File: config.mk
export PLATFORM = ihp-sg13g2
export DESIGN_NAME = tdm_demux_4
export DESIGN_NICKNAME = d
export VERILOG_FILES = /design/src/rtl/tdm_pkg.sv /design/src/rtl/tdm_slot_ctr.sv /design/src/rtl/tdm_demux_4.sv
export SDC_FILE = /design/constraint.sdc
export NUM_CORES = 1
export LEC_CHECK = 0
export BUFFER_PORTS_ARGS = -buffer_cell sg13g2_buf_2
export CAP_MARGIN = 25
export CORE_AREA = 24 24 87 90
export DETAILED_ROUTE_END_ITERATION = 16
export DIE_AREA = 0 0 111 114
export PLACE_DENSITY_LB_ADDON = 0.3
export SETUP_SLACK_MARGIN = 0.2
export SLEW_MARGIN = 20
export SYNTH_ARGS = -nofsm -noshare
export SYNTH_HDL_FRONTEND = slang
export SYNTH_HIERARCHICAL = 1
export SYNTH_SLANG_ARGS = --single-unit
File: constraint.sdc
create_clock -name clk -period 1.7 [get_ports clk]
set_input_delay 0.085 -clock clk [delete_from_list [all_inputs] [get_ports clk]]
set_output_delay 0.085 -clock clk [all_outputs]
set_load 0.01 [all_outputs]
File: src/rtl/tdm_pkg.sv
// Shared types and helpers for the TDM receive demultiplexer.
package tdm_pkg;

  localparam int unsigned DEF_WIDTH = 4;
  localparam int unsigned DEF_SLOTS = 2;

  typedef enum logic {
    HUNT   = 1'b0,
    LOCKED = 1'b1
  } state_t;

  // A slot index needs at least one bit, even for degenerate slot counts.
  function automatic int unsigned slot_bits(input int unsigned slots);
    return (slots > 2) ? $clog2(slots) : 1;
  endfunction

endpackage

File: src/rtl/tdm_slot_ctr.sv
// Modulo-SLOTS slot index counter with load-to-1, clear and last-slot flag.
module tdm_slot_ctr
  import tdm_pkg::*;
#(
  parameter int unsigned SLOTS = DEF_SLOTS,
  parameter int unsigned SW    = slot_bits(SLOTS)
) (
  input  logic          clk,
  input  logic          rst,
  input  logic          en,
  input  logic          load1,
  input  logic          clr,
  output logic [SW-1:0] count,
  output logic          last
);

  localparam logic [SW-1:0] LAST_IDX = SW'(SLOTS - 1);
  localparam logic [SW-1:0] ONE      = SW'(1);

  // Clear outranks load, which outranks a plain increment.
  always_ff @(posedge clk or posedge rst) begin
    if (rst) begin
      count <= '0;
    end else if (clr) begin
      count <= '0;
    end else if (load1) begin
      count <= ONE;
    end else if (en) begin
      count <= last ? '0 : count + ONE;
    end
  end

  assign last = (count == LAST_IDX);

endmodule

File: src/rtl/tdm_demux_4.sv
// TDM receive demultiplexer: steers SYNC-aligned beats into per-slot shadows
// and publishes each complete frame on dout with a one-cycle dvalid pulse.
module tdm_demux_4
  import tdm_pkg::*;
#(
  parameter int unsigned WIDTH = DEF_WIDTH,
  parameter int unsigned SLOTS = DEF_SLOTS
) (
  input  logic                        clk,
  input  logic                        rst,
  input  logic [WIDTH-1:0]            sdata,
  input  logic                        svalid,
  input  logic                        sync,
  output logic [SLOTS*WIDTH-1:0]      dout,
  output logic                        dvalid,
  output logic [slot_bits(SLOTS)-1:0] slot,
  output logic                        sync_err
);

  localparam int unsigned SW = slot_bits(SLOTS);

  if (SLOTS < 2 || SLOTS > 16) begin : g_bad_slots
    $error("tdm_demux_4: SLOTS must be within 2..16");
  end

  state_t state_q, state_d;

  logic          ctr_en, ctr_load1, ctr_clr, ctr_last;
  logic          wr_en, set_err, frame_done;
  logic [SW-1:0] wr_idx;

  logic [WIDTH-1:0]       shadow [SLOTS];
  logic [SLOTS*WIDTH-1:0] frame;

  tdm_slot_ctr #(
    .SLOTS (SLOTS),
    .SW    (SW)
  ) u_slot_ctr (
    .clk   (clk),
    .rst   (rst),
    .en    (ctr_en),
    .load1 (ctr_load1),
    .clr   (ctr_clr),
    .count (slot),
    .last  (ctr_last)
  );

  always_ff @(posedge clk or posedge rst) begin
    if (rst) begin
      state_q <= HUNT;
    end else begin
      state_q <= state_d;
    end
  end

  always_comb begin
    state_d    = state_q;
    ctr_en     = 1'b0;
    ctr_load1  = 1'b0;
    ctr_clr    = 1'b0;
    wr_en      = 1'b0;
    wr_idx     = slot;
    set_err    = 1'b0;
    frame_done = 1'b0;
    if (svalid) begin
      unique case (state_q)
        HUNT: begin
          if (sync) begin
            wr_en     = 1'b1;
            wr_idx    = '0;
            ctr_load1 = 1'b1;
            state_d   = LOCKED;
          end
        end
        LOCKED: begin
          if (sync) begin
            // An early sync restarts the frame; stale upper shadows are
            // harmless because every slot is rewritten before completion.
            wr_en     = 1'b1;
            wr_idx    = '0;
            ctr_load1 = 1'b1;
            set_err   = (slot != '0);
          end else if (slot == '0) begin
            set_err = 1'b1;
            state_d = HUNT;
          end else begin
            wr_en = 1'b1;
            if (ctr_last) begin
              frame_done = 1'b1;
              ctr_clr    = 1'b1;
            end else begin
              ctr_en = 1'b1;
            end
          end
        end
        default: state_d = HUNT;
      endcase
    end
  end

  always_ff @(posedge clk or posedge rst) begin
    if (rst) begin
      for (int unsigned i = 0; i < SLOTS; i++) begin
        shadow[i] <= '0;
      end
    end else if (wr_en) begin
      shadow[wr_idx] <= sdata;
    end
  end

  // The final slot bypasses its shadow so the frame publishes on the same edge.
  always_comb begin
    frame = '0;
    for (int unsigned i = 0; i < SLOTS; i++) begin
      frame[i*WIDTH +: WIDTH] = (i == SLOTS - 1) ? sdata : shadow[i];
    end
  end

  always_ff @(posedge clk or posedge rst) begin
    if (rst) begin
      dout     <= '0;
      dvalid   <= 1'b0;
      sync_err <= 1'b0;
    end else begin
      dvalid <= frame_done;
      if (frame_done) begin
        dout <= frame;
      end
      if (set_err) begin
        sync_err <= 1'b1;
      end
    end
  end

endmodule

# Yosys cells after proc, flatten, opt, wreduce, memory -nomap -nowiden
# Cells that the tools add are included.
# word_totals
word_cells	33
rom_bits	0
memories	0
ramBits	0
output_inout_bits	11
latch_bits	0
inputBits	8
register_bits	20
# classes
n_eq_ne	0
multipliers	0
n_lt_le_gt_ge	2
n_mux	20
shift	0
reduce_logical	2
n_div	0
bitwise	2
n_addsub	0
# op_table
operator	count
1-bit 2-to-1 mux	16
8-bit bitwise mux	1
4-bit demux with 1-bit select	1
4-bit 2-to-1 mux	1
2-bit >= comparator, second input constant	1
2-bit by 1-bit < comparator with 1-bit output, second input constant	1
1-bit NOT with 2-bit output	1
1-bit case mux with 2 select lines	1
2-bit nonzero test	1
1-bit logical AND	1
1-bit NOT	1

# Longest topological paths before layout
# Gate-level depths: netlist (run 1).
# logic_depth
depth_word	8
depth_mapped	5
depth_no_buf	5

# Modules after synthesis
# Netlist (run 1), hierarchy kept.
# by_module_without_submodules
mod	cells_per_inst	n_inst	seq_area_each_um2	area_per_inst_um2
tdm_demux_4	42	1	734.8	1085.0
tdm_slot_ctr	6	1	49.0	90.7

# Worst setup path after synthesis (run 1)
# Ideal clock, no wire load.
# synth_path
kind	register to register
from	reg u_slot_ctr.count
to	reg dout[0]
required_ps	1582
stages_incl_launch_ff	5
arrival_time_ps	735
n_path_buf	1
setup_ps	118
setup_slack_ps	846
period_less_slack_ps	854
path_cell_list	dfrbpq_1 -> nor2b_2 -> nand4_1 -> buf_4 -> mux2_1
# synth_via
elab_chain_cells	4
# synth_lines
element	line	rtl
from (decl)	tdm_slot_ctr.sv:13	output logic [SW-1:0] count,
from (signal assigned)	tdm_slot_ctr.sv:29	count <= last ? '0 : count + ONE;
1-bit 2-to-1 mux	tdm_demux_4.sv:83	end else if (slot == '0) begin
1-bit 2-to-1 mux	tdm_demux_4.sv:76	if (sync) begin
1-bit 2-to-1 mux	tdm_demux_4.sv:66	unique case (state_q)
1-bit 2-to-1 mux	tdm_demux_4.sv:65	if (svalid) begin
to (signal assigned)	tdm_demux_4.sv:127	dout <= frame;
to (decl)	tdm_demux_4.sv:14	output logic [SLOTS*WIDTH-1:0] dout,
# Every way passes these cells.
# A chain may end at the register's enable or synchronous reset.

# Worst setup path after layout (run 1)
# layout_path
from	reg u_slot_ctr.count
to	reg dout[2]
# The elaborated chain is that of the path after synthesis.

==> run summary, run 1 <==
- worst flop-to-flop path startpoint: u_slot_ctr/count
- Period minus WS final: 1.14 ns
- kind of critical path: reg2reg
- VDD IR max: 0.00290 V
- remaining antenna violation count after routing: 0
- outcome: completed
- FP Rows: 16
- MaxCap Viol Count: 0
- Global Route Metal3 Usage: 4.32%
- post-synth top area cell: sg13g2_dfrbpq_1
- Design Area, Final: 1380 um^2
- Antenna Cells: 0
- Final Slew Violations: 0
- tap cells: 0
- DRT iter0 DRCs: 9
- vias in the first global route: 450
- Worst-Margin Slew: 0.218 ns
- DPL Wire Length: 1.49 mm
- commonest cells after routing, fill and taps aside: sg13g2_buf_2 (23), sg13g2_dfrbpq_1 (16), sg13g2_mux2_1 (12)
- Post-CTS Setup Repair Bufs: 0
- end point of the critical path: dout[2]
- RD Place Congestion: 0.488
- Netlist cell types: 14
- leakage power figure: 157 nW
- boundary pin count: 19
- first-pass detailed-route iteration total: 2
- total of endpoints with negative setup slack in the final report: 0
- area share of the largest cell type after synthesis: 66.7%
- Metal2 capacity usage during global routing: 4.74%
- number of nets in the finished design: 81
- classification of the worst-slack hold path: in2async
- end of the worst register-to-register path: dout[2]
- RSZ-0062 raised after global routing: no
- initial core utilization: 30.9%
- Metal4 track demand over resource: 0%
- CTS tree: built
- origin of the worst setup path: u_slot_ctr/count
- number of H-tree levels: 2
- Vias/cell: 5.59
- core region area: 3800 um^2
- non-filler cells, final: 71
- logic depth of the worst register-to-register path: 4
- Hold Fails Final Rpt: 0
- share of synthesized area occupied by flip-flops and latches: 66.7%
- final cycle utilization of the critical path: 67.0%
- DR vias: 397
- cts hold-fix bufs: 0
- placement-stage cell area: 1330 um^2
- count of input and output buffers: 18
- global-route wire length before repair: 2.87 mm
- clock transition at the register clock pins on the worst setup and hold paths after CTS: 0.05 ns
- Post-Synthesis Cells: 48
- GRT Overall Usage: 2.26%
- number of register bits inferred by synthesis: 16
- DRC violations left: 0
- PostCTS Resize Cnt: 0
- Critical Path End Type: flip-flop
- root cell of the clock tree: sg13g2_buf_2
- signal arrival time at the worst endpoint: 1.20 ns
- drt wl/cell: 26.2 um
- Max Root-Sink Buffers: 2
- sum of overflow across all layers after global routing: 0
- max-fanout violation count: 0
- Max Clock Skew: 0.00535 ns
- area growth from synthesis to layout: 17.1%
- power per cell area: 795 nW/um^2
- r2r setup slk: 0.56 ns
- layer with the highest usage after global routing: Metal2
- die span in x: 111 um
- largest net degree at the start of global routing: 9
- number of antenna violations at the first check in global routing: 0
- WHS: 0.102 ns
- share of final-layout standard cells stronger than drive strength 1: 33.8%
- overall die area: 12700 um^2
- cell count after placement: 66
- critical path startpoint category: flip-flop
- die span in y: 114 um
- later-pin clock latency in the skew report: 0.18 ns
- critical path data required time: 1.76 ns
- sum of routed wire length over all layers: 1.86 mm
- Yosys Warn Count: 4
- worst slew margin relative to its limit: 91.3%
- commonest non-fill, non-tap cell in the layout: sg13g2_buf_2
- area of the mapped netlist: 1180 um^2
- Setup Total Neg Slack: 0 ns
- largest driver fanout on the critical path: 7
- clock sink count: 16
- Mapped Nets: 56
- mean post-synth cell area: 24.5 um^2
- Synth area leaders: sg13g2_dfrbpq_1 (67%), sg13g2_mux2_1 (19%), sg13g2_inv_1 (2.8%)
- cts bufs inserted: 5
- Max Clk Rate: 878 MHz
## kinds of logic after synthesis
family	count (synthesis)	synth area share, %
multiplexers	12	18.5
buffers and inverters	8	4.63
AND/OR/NAND/NOR	8	6.17
flip-flops	16	66.7
XOR/XNOR	2	2.47
AO/OA/AOI/OAI	2	1.54
## flip-flops by register name (all words and copies together), names as in the netlist
register          count
frame                 4
dout                  8
u_slot_ctr/count      1
dvalid                1
state_q               1
sync_err              1
## cell usage after synthesis, drive strengths merged
cell,instances
inv,6
a21oi,1
nand3,2
nand2,2
mux2,12
nor2,1
nor2b,1
nand2b,1
buf,2
o21ai,1
dfrbpq,16
xnor2,2
nand4,1
## where the power goes
group | switching [mW] | internal, mW
combinational | 0.0928 | 0.142
sequential | 0.0488 | 0.677
clock | 0.0759 | 0.0580
total | 0.217 | 0.877
## stage by stage
step / total power, mW / util (%) / setup WS [ns]
floorplan: 0.865 / - / 0.846
global placement: 0.977 / 35.0 / 0.630
detailed placement: 0.976 / 35.0 / 0.580
CTS: 1.11 / 36.2 / 0.557
global route: 1.15 / 36.2 / 0.458
finish: 1.09 / 36.2 / 0.561
## critical path, cell delays in order, from the launching register on
cell and delay, ns:
sg13g2_dfrbpq_1 0.26, sg13g2_nor2b_2 0.15, sg13g2_nand4_1 0.22, sg13g2_buf_1 0.22
sg13g2_mux2_1 0.17
## layer usage
layer / routed length, um / part of all wire (%) / vias to the layer above
Metal5: 0 / 0 / -
Metal4: 0 / 0 / 0
Metal3: 994 / 53 / 0
Metal2: 864 / 46 / 181
Metal1: - / - / 216
## area by class of cell
cell class | count | area, um^2
Fill cell | 252 | 2430
Sequential cell | 16 | 784
Multi-Input combinational cell | 24 | 337
Timing Repair Buffer | 20 | 178
Clock buffer | 5 | 45.4
Inverter | 6 | 32.7
## worst min-delay path by stage
stage / startpoint / end / cells after the start
after floorplan: svalid / sync_err / 2
after global placement: sync_err / sync_err / 1
after detailed placement: sync_err / sync_err / 1
after CTS: rst / u_slot_ctr/count / 2
after global routing: sdata[1] / dout[5] / 2
final: rst / u_slot_ctr/count / 2
Note: power is estimated with default switching activity, not from simulation.
==> run 2: changes to the inputs <==
==> constraint.sdc (replaced) <==
create_clock -name clk -period 1 [get_ports clk]
set_input_delay 0.05 -clock clk [delete_from_list [all_inputs] [get_ports clk]]
set_output_delay 0.05 -clock clk [all_outputs]
set_load 0.01 [all_outputs]
==> run summary, run 2 (synthesis results as in run 1) <==
- outcome: completed
- remaining antenna violation count after routing: 0, unchanged
- cell count after placement: 68, +3.0%
- Worst Hold End: frame[1]
- r2r setup slk: 0.18 ns, -0.38 ns
- list of cells traversed by the critical path: nor2b_2 > nand4_1 > buf_4 > mux2_1
- drt wl/cell: 28.2 um, +7.7%
- share of final-layout standard cells stronger than drive strength 1: 35.9%, +2.1 points
- power per cell area: 1360 nW/um^2, +72%
- max-fanout violation count: 0, unchanged
- cts hold-fix bufs: 0, unchanged
- longest individual stage delay on the worst path: 0.20 ns, -0.06 ns
- Antenna Cells: 0, unchanged
- Setup Total Neg Slack: 0 ns, unchanged
- end of the worst register-to-register path: dout[7]
- cts bufs inserted: 5, unchanged
- DRT iter0 DRCs: 39, +30
- critical path startpoint category: flip-flop
- boundary pin count: 19, unchanged
- sum of overflow across all layers after global routing: 0, unchanged
- max FFs per register: 8, unchanged
- root cell of the clock tree: sg13g2_buf_2
- Max Root-Sink Buffers: 2, unchanged
- sum of routed wire length over all layers: 2.20 mm, +18%
- RSZ-0062 raised after global routing: yes
- net switching power of the design: 0.419 mW, +93%
- VDD IR max: 0.00958 V, +230%
- Worst-Margin Slew: 0.240 ns, +0.0227 ns
- GRT Overall Usage: 2.79%, +0.53 points
- MaxCap Viol Count: 0, unchanged
- clock share of power: 14.9%, +2.6 points
- logic depth of the worst register-to-register path: 4, unchanged
- kind of critical path: reg2reg
- initial core utilization: 30.9%, unchanged
- Vias/cell: 5.47, -2.1%
- non-filler cells, final: 78, +9.9%
- RD Place Congestion: 0.490, +0.37%
- worst flop-to-flop path startpoint: u_slot_ctr/count
- clock sink count: 16, unchanged
- Period minus WS final: 0.821 ns, -0.319 ns
- commonest non-fill, non-tap cell in the layout: sg13g2_buf_2
- placement-stage cell area: 1350 um^2, +1.4%
- largest driver fanout on the critical path: 7, unchanged
- hold-critical path depth: 2
- top register by number of flip-flops: dout
- number of nets in the finished design: 85, +4.9%
- DRC violations left: 0, unchanged
- clock transition at the register clock pins on the worst setup and hold paths after CTS: 0.06 ns, about the same
- sequential share of power: 62.5%, -3.8 points
- commonest cells after routing, fill and taps aside: sg13g2_buf_2 (25), sg13g2_dfrbpq_1 (15), sg13g2_mux2_1 (12)
- count of input and output buffers: 18, unchanged
- FP Rows: 16, unchanged
- signal arrival time at the worst endpoint: 0.89 ns, -0.31 ns
- Max Clock Skew: 0.00859 ns, +0.00324 ns
- internal portion of total power: 1.55 mW, +76%
- total of endpoints with negative setup slack in the final report: 0, unchanged
- area growth from synthesis to layout: 22.5%
- Max Clk Rate: 1220 MHz, +39%
- global-route wire length before repair: 3.34 mm, +17%
- number of H-tree levels: 2, unchanged
- largest net degree at the start of global routing: 8, -1
- number of antenna violations at the first check in global routing: 0, unchanged
- vias in the first global route: 477, +6.0%
- WHS: 0.0455 ns, -0.0563 ns
- tap cells: 0, unchanged
- classification of the worst-slack hold path: in2reg
- first-pass detailed-route iteration total: 3, +1
- Critical Path End Type: flip-flop
- final core area utilization: 37.9%, +1.7 points
- later-pin clock latency in the skew report: 0.20 ns, +0.02 ns
- overall die area: 12700 um^2, unchanged
- DR vias: 427, +7.6%
- Design Area, Final: 1440 um^2, +4.6%
- cell with the biggest individual delay on the critical path: sg13g2_dfrbpq_2
- Hold Fails Final Rpt: 0, unchanged
- worst slew margin relative to its limit: 90.4%, -0.91 points
- CTS tree: built
- final cycle utilization of the critical path: 82.1%, +15 points
- leakage power figure: 151 nW, -3.6%
- die span in y: 114 um, unchanged
- launch point of the worst hold path: sdata[1]
- Critical path buffers and inverters: 1, unchanged
- critical path data required time: 1.07 ns, -0.69 ns
- power share of the combinational group: 22.6%, +1.2 points
- die span in x: 111 um, unchanged
- DPL Wire Length: 1.62 mm, +8.9%
- Final Slew Violations: 0, unchanged
- net switching share of the total power: 21.3%, +1.5 points
- core region area: 3800 um^2, unchanged
- CP top delay family: simple AND/OR/NAND/NOR gates
[run 2: changes by cell type in the layout (fill, tap and decap cells not counted)]
| cell | delta |
|---|---|
| sg13g2_buf_2 | +2 |
| sg13g2_buf_4 | +1 |
| sg13g2_buf_1 | +4 |
| sg13g2_dfrbpq_1 | -1 |
| sg13g2_dfrbpq_2 | +1 |
[run 2: power by group through the flow]
stage	sequential (mW)	combinational, mW	clock [mW]
6_report	1.23	0.444	0.293
5_1_grt	1.25	0.499	0.324
4_1_cts	1.23	0.459	0.290
3_5_place_dp	1.26	0.418	0
3_3_place_gp	1.25	0.417	0
2_1_floorplan	1.27	0.202	0
[run 2: how the worst max path moves through the flow]
| stage | from | end | cells past startpoint |
|---|---|---|---|
| detailed placement | u_slot_ctr/count | dout[7] | 4 |
| global placement | u_slot_ctr/count | dout[5] | 4 |
| finish | u_slot_ctr/count | dout[7] | 4 |
| CTS | u_slot_ctr/count | dout[7] | 4 |
| global route | u_slot_ctr/count | dout[4] | 4 |
| floorplan | u_slot_ctr/count | dout[0] | 4 |
[run 2: final cells by class]
| class | count | area, um^2 |
|---|---|---|
| fill | 256 | 2360 |
| sequential | 16 | 786 |
| clock buffer | 8 | 67.1 |
| inverter | 6 | 32.7 |
| multi-input combinational | 24 | 337 |
| timing repair buffer | 24 | 218 |
[run 2: stage by stage]
step	power, mW	worst slack [ns]
after floorplan	1.47	0.206
after global placement	1.66	0.0902
after detailed placement	1.67	0.0521
after CTS	1.98	0.184
after global routing	2.07	0.119
final	1.97	0.179
[run 2: what timing repair did]
action,in CTS,in global routing
setup buffers,2,0
endpoints found under the hold margin,0,0
pin swaps,1,0
resized for setup,3,0
endpoints found under the setup margin,10,9
[run 2: metal layers]
layer | global-route usage (%) | vias up | wire (um)
Metal1 | - | 229 | -
Metal2 | 7.25 | 196 | 1190
Metal3 | 4.29 | 2 | 1010
Metal4 | 0 | 0 | 5
Metal5 | 0 | - | 0
